==> config.mk <==
export PLATFORM = asap7
export DESIGN_NAME = score_display
export DESIGN_NICKNAME = d
export VERILOG_FILES = /design/src/rtl/score_display.sv
export SDC_FILE = /design/constraint.sdc
export NUM_CORES = 1
export LEC_CHECK = 0
export BUFFER_PORTS_ARGS = -buffer_cell BUFx2_ASAP7_75t_R
export CAP_MARGIN = 20
export CORE_ASPECT_RATIO = 1.4
export CORE_UTILIZATION = 45
export CORNER = WC
export DETAILED_ROUTE_END_ITERATION = 16
export PLACE_DENSITY = 0.66
export SYNTH_ARGS = -nofsm -noshare
export SYNTH_HDL_FRONTEND = slang
export SYNTH_SLANG_ARGS = --single-unit
==> constraint.sdc <==
# times in ps, capacitances in fF
create_clock -name clk -period 749 [get_ports clk]
set_clock_uncertainty 15 [all_clocks]
set_input_delay 149.8 -clock clk [delete_from_list [all_inputs] [get_ports clk]]
set_output_delay 149.8 -clock clk [all_outputs]
set_load 1 [all_outputs]
==> src/rtl/score_display.sv <==
// -----------------------------------------------------------------------------
// score_display
//
// Sits between the score counter and the board's 4-digit multiplexed
// seven-segment display. It tracks the session high score, latches the final
// score when a game ends, and scans the live, final or high score onto the
// display depending on the current mode:
//   IDLE : shows high_score
//   LIVE : shows the score input
//   HOLD : shows the latched final score for HOLD_TICKS game_tick pulses
//
// Parameters:
//   REFRESH_DIV : clk cycles each digit stays enabled before the scan moves on
//                 (must be >= 2)
//   HOLD_TICKS  : game_tick pulses the final score is held after game over
//                 (must be >= 1)
//
// Ports:
//   clk        : clock, all state on the rising edge
//   rst_n      : asynchronous active-low reset
//   score      : live BCD score, digit 3 in [15:12], digit 0 in [3:0]
//   game_start : single-cycle pulse, a game begins
//   game_over  : single-cycle pulse, the game ends
//   game_tick  : single-cycle 60 Hz frame pulse
//   seg        : active-high segments, bit order {g,f,e,d,c,b,a}
//   dig_en     : one-hot active-high digit enable, bit 0 = least-significant
//   high_score : BCD session high score
//   new_high   : the last finished game set a new high score
// -----------------------------------------------------------------------------
module score_display #(
    parameter int REFRESH_DIV = 1024,
    parameter int HOLD_TICKS  = 120
) (
    input  logic        clk,
    input  logic        rst_n,
    input  logic [15:0] score,
    input  logic        game_start,
    input  logic        game_over,
    input  logic        game_tick,
    output logic [6:0]  seg,
    output logic [3:0]  dig_en,
    output logic [15:0] high_score,
    output logic        new_high
);

    localparam int RW = (REFRESH_DIV > 1) ? $clog2(REFRESH_DIV) : 1;
    localparam int HW = $clog2(HOLD_TICKS + 1);

    localparam logic [RW-1:0] REFRESH_LAST = RW'(REFRESH_DIV - 1);
    localparam logic [HW-1:0] HOLD_LAST    = HW'(HOLD_TICKS - 1);

    typedef enum logic [1:0] {
        IDLE = 2'd0,
        LIVE = 2'd1,
        HOLD = 2'd2
    } mode_t;

    mode_t         mode;
    mode_t         mode_next;

    logic [15:0]   final_score;
    logic [HW-1:0] hold_cnt;
    logic [RW-1:0] refresh_cnt;
    logic [1:0]    digit_idx;

    // Control strobes produced by the mode FSM and consumed by the datapath.
    logic          latch_final;
    logic          hold_inc;
    logic          hold_clear;
    logic          set_new_high;

    // Output-stage next values.
    logic [15:0]   shown;
    logic [3:0]    nibble;
    logic          blank;
    logic [6:0]    seg_next;
    logic [3:0]    dig_en_next;

    // BCD digit to gfedcba segments; non-decimal nibbles stay dark.
    function automatic logic [6:0] encode(input logic [3:0] d);
        logic [6:0] s;
        case (d)
            4'd0:    s = 7'h3F;
            4'd1:    s = 7'h06;
            4'd2:    s = 7'h5B;
            4'd3:    s = 7'h4F;
            4'd4:    s = 7'h66;
            4'd5:    s = 7'h6D;
            4'd6:    s = 7'h7D;
            4'd7:    s = 7'h07;
            4'd8:    s = 7'h7F;
            4'd9:    s = 7'h6F;
            default: s = 7'h00;
        endcase
        return s;
    endfunction

    // -------------------------------------------------------------------------
    // Mode FSM
    // -------------------------------------------------------------------------
    // NOTE: sequential blocks use non-blocking (<=) so every register samples
    // the pre-edge values of its sources, independent of block ordering.
    always_ff @(posedge clk or negedge rst_n) begin
        if (!rst_n) begin
            mode <= IDLE;
        end else begin
            mode <= mode_next;
        end
    end

    // NOTE: every signal driven here gets a default first, so no path through
    // the case statement can leave one unassigned and infer a latch.
    always_comb begin
        mode_next   = mode;
        latch_final = 1'b0;
        hold_inc    = 1'b0;
        hold_clear  = 1'b0;

        case (mode)
            LIVE: begin
                if (game_over) begin
                    mode_next   = HOLD;
                    latch_final = 1'b1;
                    hold_clear  = 1'b1;
                end
            end
            HOLD: begin
                if (game_tick) begin
                    if (hold_cnt == HOLD_LAST) begin
                        mode_next  = IDLE;
                        hold_clear = 1'b1;
                    end else begin
                        hold_inc = 1'b1;
                    end
                end
            end
            default: begin
                // IDLE: game_over and game_tick have no effect.
            end
        endcase

        // A new game wins over anything else happening in the same cycle,
        // including a coincident game_over.
        if (game_start) begin
            mode_next   = LIVE;
            latch_final = 1'b0;
            hold_inc    = 1'b0;
            hold_clear  = 1'b0;
        end
    end

    // Plain unsigned compare orders BCD values correctly.
    assign set_new_high = latch_final && (score > high_score);

    // -------------------------------------------------------------------------
    // Score registers and hold counter
    // -------------------------------------------------------------------------
    always_ff @(posedge clk or negedge rst_n) begin
        if (!rst_n) begin
            high_score  <= '0;
            final_score <= '0;
            new_high    <= 1'b0;
            hold_cnt    <= '0;
        end else begin
            if (latch_final) begin
                final_score <= score;
            end

            if (set_new_high) begin
                high_score <= score;
            end

            if (game_start) begin
                new_high <= 1'b0;
            end else if (set_new_high) begin
                new_high <= 1'b1;
            end

            if (hold_clear) begin
                hold_cnt <= '0;
            end else if (hold_inc) begin
                hold_cnt <= hold_cnt + 1'b1;
            end
        end
    end

    // -------------------------------------------------------------------------
    // Digit scan: free-running in every mode
    // -------------------------------------------------------------------------
    always_ff @(posedge clk or negedge rst_n) begin
        if (!rst_n) begin
            refresh_cnt <= '0;
            digit_idx   <= 2'd0;
        end else begin
            if (refresh_cnt == REFRESH_LAST) begin
                refresh_cnt <= '0;
                digit_idx   <= digit_idx + 2'd1;
            end else begin
                refresh_cnt <= refresh_cnt + 1'b1;
            end
        end
    end

    // -------------------------------------------------------------------------
    // Output stage
    // -------------------------------------------------------------------------
    always_comb begin
        case (mode)
            LIVE:    shown = score;
            HOLD:    shown = final_score;
            default: shown = high_score;
        endcase
    end

    assign nibble = shown[{digit_idx, 2'b00} +: 4];

    // Digit k goes dark when it and every more-significant digit are zero;
    // digit 0 always lights so a zero value still shows a single "0".
    always_comb begin
        case (digit_idx)
            2'd1:    blank = (shown[15:4] == 12'h000);
            2'd2:    blank = (shown[15:8] == 8'h00);
            2'd3:    blank = (shown[15:12] == 4'h0);
            default: blank = 1'b0;
        endcase
    end

    assign seg_next    = blank ? 7'h00 : encode(nibble);
    assign dig_en_next = 4'b0001 << digit_idx;

    // seg and dig_en register together so segments never glitch onto the
    // wrong digit.
    always_ff @(posedge clk or negedge rst_n) begin
        if (!rst_n) begin
            seg    <= 7'h00;
            dig_en <= 4'b0001;
        end else begin
            seg    <= seg_next;
            dig_en <= dig_en_next;
        end
    end

endmodule
==> results of run 1 <==
[placed cells by master, fill, tap and decap left out, drive strengths merged]
cell type  instances
BUF               70
DFFASRHQN         65
TIEHI             65
INV               65
OR3               47
AO21              29
NOR2              28
NAND2             22
OR2               22
AND2              19
AND3              19
OA21              19
XOR2              19
AND4              17
OR4               16
OAI21             10
NAND3              9
OA211              5
XNOR2              4
AND5               4
AO221              4
AO22               3
AO32               3
AOI21              3
OR5                2
NOR3               1
OA22               1
MAJ                1
[power groups by stage]
stage	clock [mW]	combinational, mW	sequential [mW]
floorplan	0	0.105	0.115
global placement	0	0.131	0.118
detailed placement	0	0.132	0.118
CTS	0.0625	0.132	0.117
global route	0.0649	0.139	0.118
finish	0.0612	0.132	0.117
[registers in the layout, summed over array words and instances (netlist names)]
| signal | flops |
|---|---|
| hold_cnt | 7 |
| dig_en | 4 |
| final_score | 16 |
| mode | 2 |
| refresh_cnt | 10 |
| digit_idx | 2 |
| high_score | 16 |
| seg | 7 |
| new_high | 1 |
[synthesized netlist by cell type, drive strengths merged (2+ instances only)]
library cell,n
AO32,3
OA211,5
NAND3,9
AND2,19
NOR2,28
OR2,22
OR3,47
XNOR2,4
OR4,16
OAI21,10
NAND2,22
OR5,2
INV,64
AND5,4
XOR2,19
AND3,19
AND4,17
AO22,3
DFFASRHQN,65
AO221,4
AOI21,3
OA21,19
BUF,22
AO21,29
[path summary, 6_finish.rpt]
check                         start              to  slack [ps]  depth (start not counted)
hold / removal             new_high        new_high          69                          1
setup reg to reg            mode[0]          seg[3]         131                          8
hold reg to reg            new_high        new_high          69                          1
max in group asynchronous     rst_n          seg[1]         467                          2
min in group asynchronous     rst_n  refresh_cnt[6]          77                          1
setup / recovery            mode[0]          seg[3]         131                          8
[stage by stage]
step	area, µm²	hold slack, ps	worst slack (ps)	total power [mW]
global route	70.52	66.96	116.7	0.3226
finish	70.52	68.66	131.4	0.3099
CTS	70.52	69.53	140.0	0.3113
floorplan	63.31	65.04	170.1	0.2197
detailed placement	68.70	69.71	122.2	0.2501
global placement	68.70	68.02	123.8	0.2488
[cell families after synthesis]
logic type | synth area share [%]
other | 0.07229
buffers and inverters | 7.494
AO/OA/AOI/OAI | 13.30
XOR/XNOR | 6.120
flip-flops | 40.72
adder cells (fa/ha/maj) | 0.2169
AND/OR/NAND/NOR | 32.07
[layer usage]
metal	part of all wire (%)	GRT usage, %	wire length (µm)
M2	33	17.83	425
M3	55	18.86	697
M4	7.5	2.447	95
M5	4.0	2.799	51
M6	0	0	0
M7	0	0	0
[worst register-to-register path: stages, from the launching register on]
cell         delay, ps
DFFASRHQNx1        109
BUFx2               63
INVx2               81
OR3x1               61
AND4x1              67
OR4x1               65
AND2x2              54
OA211x2             42
AND2x2              29
[cell type report]
type,count,area share [%]
multi-input cells,307,44.39
clock inverters,1,0.1034
well taps,100,4.135
flip-flops and latches,65,34.94
inverters,64,4.011
repair buffers,56,5.913
tie cells,65,4.031
clock buffers,14,2.481
==> summary.txt, run 1 <==
Status
  • Outcome: finished clean

Power
  • Leakage: 663.9 nW
  • Combinational share of power: 42.6%
  • Sw frac: 34.85%
  • Peak VDD IR: 1234 µV
  • Pwr Density: 4394 nW/µm²
  • Power Internal: 0.2012 mW
  • Net switching power: 0.1080 mW
  • Clock share of power: 19.8%
  • Sequential power share: 37.6%

Finish
  • Area growth syn-to-layout: 16.55%
  • Fillers: 776
  • Multi-input gate area: 31.30 µm²
  • ANT cells: 0
  • NumNets Final: 589
  • Finished Layout Cells: 672
  • Layout cell share with drive strength beyond 1: 28.50%
  • Final Core Density: 53.45%
  • Register area: 24.64 µm²

Placed design
  • Port Buffers: 48
  • Cells after DPL: 657
  • HPWL Detailed: 930.6 µm
  • Placer congestion estimate: 0.5878

Die
  • Total I/O pin count: 49
  • Core area: 131.9 µm²
  • Die area: 185.5 µm²
  • Initial Util: 45.86%
  • Cell row count: 50
  • Die X: 11.80 µm
  • Die Span Y: 15.72 µm

Route
  • # DRC: 0
  • DRT antenna net count: 0
  • Via count: 4485
  • Routed WL per cell: 1.888 µm
  • DR iter-0 viols: 110
  • Via density: 6.674
  • Final WL: 1.269 mm
  • Drt pass-1 iters: 4

GRT
  • Largest net degree at the start of global routing: 47
  • Grt total ovfl: 0
  • Vias in the first global route: 4150
  • GRT Total Usage: 8.644%
  • Global-route wire length before repair: 2.024 mm

Critical path
  • Arr. time, crit path: 664 ps
  • Crit path max-delay family: simple AND/OR/NAND/NOR gates
  • Worst EP required: 795 ps
  • Most used cell, CP: AND2x2
  • Startpoint Class: flop
  • Worst-path maximum fanout: 24
  • Crit path cell chain: BUFx2, INVx2, OR3x1, AND4x1, OR4x1, AND2x2, OA211x2, AND2x2
  • Critical path buffers and inverters: 2
  • Crit. End Element: flop
  • CP max-delay cell: DFFASRHQNx1
  • Setup Crit Path Kind: reg -> reg
  • Slowest Stage Delay on Critical Path: 109 ps

Timing
  • Post-route setup TNS: 0 ps
  • Worst-Margin Slew: 228.9 ps
  • Finish-stage setup viols: 0
  • Fin crit share: 82.45%
  • Fmax: 1619 MHz
  • Final hold vios: 0
  • Fin. max-slew vios: 0
  • Min Clock Period, post-route: 617.6 ps
  • RSZ-0062 raised after global routing: false
  • Slew margin rel.: 28.47%

Clock network
  • Clk buf depth: 2
  • CTS Hold Bufs: 0
  • CTS H-tree lvls: 3
  • Postcts setup bufs: 0
  • Clk Latency, worst-skew pair: 92 ps
  • CTS tree: done
  • Root buffer cell: BUFx4
  • Cts repair resizes: 0
  • TritonCTS Buffers: 9
  • Clk sink count: 65
  • Clock transition at the registers of the reported paths: 32 ps

Min path
  • Type of the worst min-delay path: reg -> reg

Synthesis
  • Syn Area/Cell: 0.1318 µm²
  • Register area share after synthesis: 40.72%
  • Top post-synthesis cells by area: DFFASRHQNx1 41%, OR3x1 6.8%, XOR2x2 4.8%
  • Most area-hungry cell type in the Yosys netlist: DFFASRHQNx1
  • Post-synthesis cell type count: 32
  • Ys flop type: DFFASRHQNx1
  • Area share of the largest cell type after synthesis: 40.72%
  • Synth warn: 1
  • Ys async rst share: 100.0%
  • Mapped Cells: 459
  • Seq cells post-synth: 65
  • Mapped Area: 60.51 µm²

Flow run
  • Maximum Capacitance Violations: 0
Power figures use the tool's default switching activity.
==> run 2, diff against run 1 <==
Settings changed: ABC_AREA set to 1.
Clock period 749 ps to 584 ps, I/O delays scaled along.
==> run 2 against run 1 <==
Fmax up 15%. Die area up 12%. Synthesized cell count up 13%. Sequential share of layout area down 4.1 points. Hold slack worse by 25 ps. Critical path depth up 3. Critical endpoint is now seg[0].
==> summary.txt, run 2 <==
Critical path
  • Startpoint Class: flop
  • Crit. End Element: flop
  • Setup Crit Path Kind: reg -> reg
  • Worst-path maximum fanout: 8 (-67%)
  • Arr. time, crit path: 582 ps (-81 ps)
  • Worst EP required: 628 ps (-167 ps)

Flow run
  • Maximum Capacitance Violations: 0 (unchanged)

Clock network
  • Clk Latency, worst-skew pair: 91 ps (about the same)
  • CTS tree: done
  • CTS Hold Bufs: 0 (unchanged)
  • Clk buf depth: 2 (unchanged)
  • CTS H-tree lvls: 3 (unchanged)
  • Root buffer cell: BUFx4
  • TritonCTS Buffers: 9 (unchanged)
  • Clock transition at the registers of the reported paths: 32 ps (about the same)
  • Clk sink count: 65 (unchanged)

Route
  • DR iter-0 viols: 35 (-68%)
  • Routed WL per cell: 1.780 µm (-5.7%)
  • DRT antenna net count: 0 (unchanged)
  • # DRC: 0 (unchanged)
  • Drt pass-1 iters: 2 (-2)
  • Via density: 6.220 (-6.8%)
  • Final WL: 1.344 mm (+5.9%)
  • Via count: 4696 (+4.7%)

Finish
  • Area growth syn-to-layout: 15.23%
  • NumNets Final: 664 (+13%)
  • Most common cell after layout, fill and taps aside: NOR2x1
  • Largest registers: final_score (16), high_score (16), refresh_cnt (10)
  • Final instance area: 79.99 µm² (+13%)
  • Final Core Density: 52.64% (-0.81 points)
  • ANT cells: 0 (unchanged)
  • Commonest cells after routing, fill and taps aside: 87 x NOR2x1, 84 x INVx1, 65 x DFFASRHQNx1, 65 x TIEHIx1, 64 x BUFx2
  • Layout cell share with drive strength beyond 1: 20.71% (-7.8 points)

Timing
  • Final hold vios: 0 (unchanged)
  • Fin. max-slew vios: 0 (unchanged)
  • Post-route setup TNS: 0 ps (unchanged)
  • Min Clock Period, post-route: 538.1 ps (-79.45 ps)
  • Slew margin rel.: 34.51% (+6.0 points)
  • Fmax: 1858 MHz (+15%)
  • Worst-Margin Slew: 209.6 ps (-19.30 ps)
  • WHS: 43.70 ps (-24.96 ps)
  • Finish-stage setup viols: 0 (unchanged)
  • Fin crit share: 92.14% (+9.7 points)
  • RSZ-0062 raised after global routing: false

Die
  • Die X: 12.50 µm (+5.9%)
  • Cell row count: 54 (+8.0%)
  • Core area: 152.0 µm² (+15%)
  • Die area: 208.6 µm² (+12%)
  • Initial Util: 45.68% (-0.17 points)
  • Die Span Y: 16.69 µm (+6.2%)
  • Total I/O pin count: 49 (unchanged)

GRT
  • Grt total ovfl: 0 (unchanged)
  • Global-route wire length before repair: 2.196 mm (+8.5%)
  • Vias in the first global route: 4564 (+10%)
  • Largest net degree at the start of global routing: 44 (-6.4%)
  • GRT Total Usage: 8.249% (-0.39 points)

Synthesis
  • Post-synthesis cell type count: 34 (+6.3%)
  • Seq cells post-synth: 65 (unchanged)
  • Top cells by count, synth: 87 x NOR2x1, 84 x INVx1, 65 x DFFASRHQNx1, 53 x NAND2x1, 33 x AOI21x1
  • Syn Area/Cell: 0.1337 µm² (+1.5%)
  • Mapped Area: 69.42 µm² (+15%)
  • Ys async rst share: 100.0% (unchanged)
  • Most area-hungry cell type in the Yosys netlist: DFFASRHQNx1
  • Mapped Cells: 519 (+13%)
  • Synth warn: 1 (unchanged)
  • Area share of the largest cell type after synthesis: 35.50% (-5.2 points)
  • Most common cell in the netlist: NOR2x1
  • Register area share after synthesis: 35.50% (-5.2 points)
  • Top post-synthesis cells by area: DFFASRHQNx1 35%, NOR2x1 11%, NAND2x1 6.7%
  • Ys flop type: DFFASRHQNx1

Placed design
  • Placer congestion estimate: 0.5760 (-2.0%)
  • Port Buffers: 48 (unchanged)
  • HPWL Detailed: 1.092 mm (+17%)
  • Area post-placement: 78.03 µm² (+14%)

Power
  • Leakage: 698.1 nW (+5.1%)
  • Power, Total: 0.4589 mW (+48%)
  • Peak VDD IR: 1998 µV (+62%)
  • Pwr Density: 5737 nW/µm² (+31%)

Min path
  • Type of the worst min-delay path: in -> async

Status
  • Outcome: finished clean
[run 2: cell types whose count changed after synthesis, moves of 13 or more]
cell and change:
NOR2x1 +59, OR2x2 -21, OA21x2 -14, OR4x1 -14, NOR3x1 +15, AND4x1 -17
INVx1 +22, AOI211x1 +16, OR3x1 -42, BUFx2 -13, NAND2x1 +31, AND2x2 -14
AOI21x1 +30
[run 2: final timing paths]
kind | to | depth (start not counted) | start | slack, ps
min in group clk | mode[0] | 2 | game_start | 45
setup / recovery | seg[0] | 11 | mode[1] | 46
setup reg to reg | seg[0] | 11 | mode[1] | 46
max in group asynchronous | digit_idx[1] | 2 | rst_n | 362
hold reg to reg | refresh_cnt[0] | 0 | refresh_cnt[0] | 67
hold / removal | final_score[2] | 1 | rst_n | 44
[run 2: worst max-delay path, stage by stage (launching register included)]
cell and delay [ps]:
DFFASRHQNx1 95, BUFx6f 40, BUFx2 34, XNOR2x2 74, NAND2x1 30, NAND3x1 40, OAI21x1 28, NOR2x1 45
NOR2x1 43, INVx2 23, NAND2x1 18, AOI21x1 19
[run 2: layout make-up]
type                       count  area, µm²
tie                           65      2.843
timing repair buffer          66      5.016
fill                         822      71.97
inverter                      92      4.214
tap                          108      3.149
clock inverter                 2     0.1458
multi-input combinational    344      38.53
sequential                    65      24.64
clock buffer                  13      1.443
[run 2: logic make-up after synthesis]
group / after synthesis / share of synthesized area (%)
DFF: 65 / 35.50
other: 1 / 0.06301
xor gates and xnor gates: 22 / 5.104
buffers and inverters: 109 / 8.927
AOI/OAI and AO/OA: 112 / 19.76
and+or+nand+nor: 204 / 29.51
adders and majority gates: 6 / 1.134
[run 2: what timing repair did]
action                                  CTS  global route
endpoints found under the setup margin    0            22
setup buffers                             0             3
resized for setup                         0             0
[run 2: through the flow]
stage	setup WS, ps	std cells
after global routing	30.12	755
after detailed placement	11.50	737
after CTS	6.715	752
final	45.89	755
after global placement	23.33	737
after floorplan	72.30	583
[run 2: per-layer routing]
layer	share of wire (%)	wire (µm)	track usage, %
M2	35	464	17.09
M3	54	731	17.98
M6	0	0	0
M7	0	0	0
M4	6.7	90	1.896
M5	4.3	58	3.037
[run 2: where the power goes]
part / switching, mW / leakage (nW) / internal [mW]
clock network: 0.0348 / 26.4 / 0.0354
registers: 0.0262 / 151 / 0.127
logic: 0.140 / 521 / 0.0950
==> run 3, diff against run 2 <==
Settings changed: ABC_AREA 1 to 0, CAP_MARGIN 20 to not set.
==> run 3 against run 2 <==
Flip-flop and latch count is the same. First-iteration DRC count grew 120%. Combinational power shrank 27%. Via count shrank 4.5%. Critical path depth shrank 3. Non-clock buffer count shrank 3.
==> summary.txt, run 3 (synthesized netlist as in run 1, its figures left out) <==
Status
  • Outcome: finished clean

Route
  • DRT antenna net count: 0 (unchanged)
  • Routed WL per cell: 1.849 µm (+3.8%)
  • Final WL: 1.257 mm (-6.5%)
  • Via density: 6.593 (+6.0%)
  • Via count: 4483 (-4.5%)
  • DR iter-0 viols: 76 (+120%)
  • Drt pass-1 iters: 4 (+2)
  • # DRC: 0 (unchanged)

Clock network
  • Clock transition at the registers of the reported paths: 31 ps (about the same)
  • CTS H-tree lvls: 3 (unchanged)
  • Root buffer cell: BUFx4
  • Clk buf depth: 2 (unchanged)
  • Clk Latency, worst-skew pair: 91 ps (about the same)
  • Postcts setup bufs: 0 (unchanged)
  • Cts repair resizes: 0 (unchanged)
  • CTS tree: done
  • Clk sink count: 65 (unchanged)
  • TritonCTS Buffers: 9 (unchanged)
  • CTS Hold Bufs: 0 (unchanged)

Critical path
  • Crit path cell chain: XOR2x1, BUFx5, OR2x2, AND4x1, OR4x1, OR3x1, OA211x2, AND2x2
  • Crit path depth: 8 (-3)
  • Worst r2r path cells: 8 (-3)
  • Crit. End Element: flop
  • CP max-delay cell: DFFASRHQNx1
  • Slowest Stage Delay on Critical Path: 118 ps (+23 ps)
  • Worst-path maximum fanout: 22 (+14)
  • Critical path buffers and inverters: 1 (-2)
  • Arr. time, crit path: 635 ps (+53 ps)
  • Setup Crit Path Kind: reg -> reg
  • Crit path max-delay family: simple AND/OR/NAND/NOR gates
  • Startpoint Class: flop
  • Worst EP required: 652 ps (+24 ps)

GRT
  • GRT Total Usage: 8.595% (+0.35 points)
  • Largest net degree at the start of global routing: 51 (+16%)
  • Global-route wire length before repair: 2.029 mm (-7.6%)
  • Vias in the first global route: 4363 (-4.4%)
  • Grt total ovfl: 0 (unchanged)

Die
  • Die Span Y: 15.72 µm (-5.8%)
  • Die area: 185.5 µm² (-11%)
  • Core area: 131.9 µm² (-13%)
  • Initial Util: 45.86% (+0.17 points)
  • Total I/O pin count: 49 (unchanged)
  • Die X: 11.80 µm (-5.6%)
  • Cell row count: 50 (-7.4%)

Power
  • Sw frac: 34.99% (-8.7 points)
  • Sequential power share: 37.2% (+3.7 points)
  • Pwr Density: 5635 nW/µm² (-1.8%)
  • Leakage: 673.8 nW (-3.5%)
  • Net switching power: 0.1402 mW (-30%)
  • Peak VDD IR: 1572 µV (-21%)
  • Combinational share of power: 43.0% (-8.2 points)
  • Clock share of power: 19.8% (+4.5 points)
  • Power Internal: 0.2599 mW (+0.95%)
  • Power, Total: 0.4008 mW (-13%)

Timing
  • Fin. max-slew vios: 0 (unchanged)
  • Final hold vios: 0 (unchanged)
  • RSZ-0062 raised after global routing: false
  • Worst-Margin Slew: 244.3 ps (+34.76 ps)
  • Finish-stage setup viols: 0 (unchanged)
  • Slew margin rel.: 23.64% (-11 points)
  • Post-route setup TNS: 0 ps (unchanged)
  • Fmax: 1764 MHz (-5.1%)
  • Fin crit share: 97.06% (+4.9 points)
  • Min Clock Period, post-route: 566.8 ps (+28.72 ps)

Finish
  • Area growth syn-to-layout: 17.57%
  • Fillers: 739 (-10%)
  • Largest registers: final_score (16), high_score (16), refresh_cnt (10)
  • ANT cells: 0 (unchanged)
  • NumNets Final: 596 (-10%)
  • Finished Layout Cells: 680 (-9.9%)
  • Commonest cells after routing, fill and taps aside: 65 x DFFASRHQNx1, 65 x TIEHIx1, 62 x INVx1, 61 x BUFx2, 47 x OR3x1
  • Final Core Density: 53.91% (+1.3 points)
  • Register area: 24.64 µm² (unchanged)
  • Layout cell share with drive strength beyond 1: 29.48% (+8.8 points)
  • Multi-input gate area: 31.30 µm² (-19%)

Placed design
  • Placer congestion estimate: 0.5955 (+3.4%)
  • HPWL Detailed: 958 µm (-12%)
  • Port Buffers: 48 (unchanged)
  • Cells after DPL: 664 (-9.9%)

Min path
  • Worst Hold Depth: 2
  • Type of the worst min-delay path: in -> reg

Flow run
  • Maximum Capacitance Violations: 0 (unchanged)
## run 3: final timing paths
path / to / slack [ps] / startpoint
setup / recovery: seg[3] / 17 / mode[0]
hold / removal: new_high / 41 / game_start
setup reg to reg: seg[3] / 17 / mode[0]
hold reg to reg: new_high / 70 / new_high
max in group asynchronous: high_score[1] / 365 / rst_n
min in group asynchronous: refresh_cnt[7] / 44 / rst_n
## run 3: metrics by stage
stage	setup slack, ps	hold WS (ps)	instance area [µm²]
after global placement	21.42	71.78	69.27
after detailed placement	16.89	71.26	69.27
after floorplan	33.05	58.96	63.31
final	17.17	41.40	71.14
after CTS	20.46	39.48	71.14
after global routing	3.575	38.78	71.14
## run 3: layer usage
| metal | wire length, µm | up-vias | GRT usage (%) |
|---|---|---|---|
| M7 | 0 | - | 0 |
| M6 | 0 | 0 | 0 |
| M5 | 58 | 0 | 3.526 |
| M4 | 84 | 61 | 2.054 |
| M3 | 702 | 213 | 19.30 |
| M2 | 411 | 2489 | 16.71 |
| M1 | - | 1720 | - |
## run 3: power groups by stage
| stage | Sequential [mW] | Combinational (mW) | Clock, mW |
|---|---|---|---|
| after floorplan | 0.148 | 0.134 | 0 |
| after global placement | 0.151 | 0.170 | 0 |
| after detailed placement | 0.152 | 0.172 | 0 |
| after CTS | 0.149 | 0.172 | 0.0806 |
| after global routing | 0.152 | 0.181 | 0.0842 |
| final | 0.149 | 0.172 | 0.0793 |
## run 3: layout make-up
class,instances,area share [%]
multi-input cells,307,44.00
flip-flops and latches,65,34.64
repair buffers,63,6.661
well taps,100,4.099
tie cells,65,3.997
inverters,64,3.976
clock buffers,15,2.521
clock inverters,1,0.1025
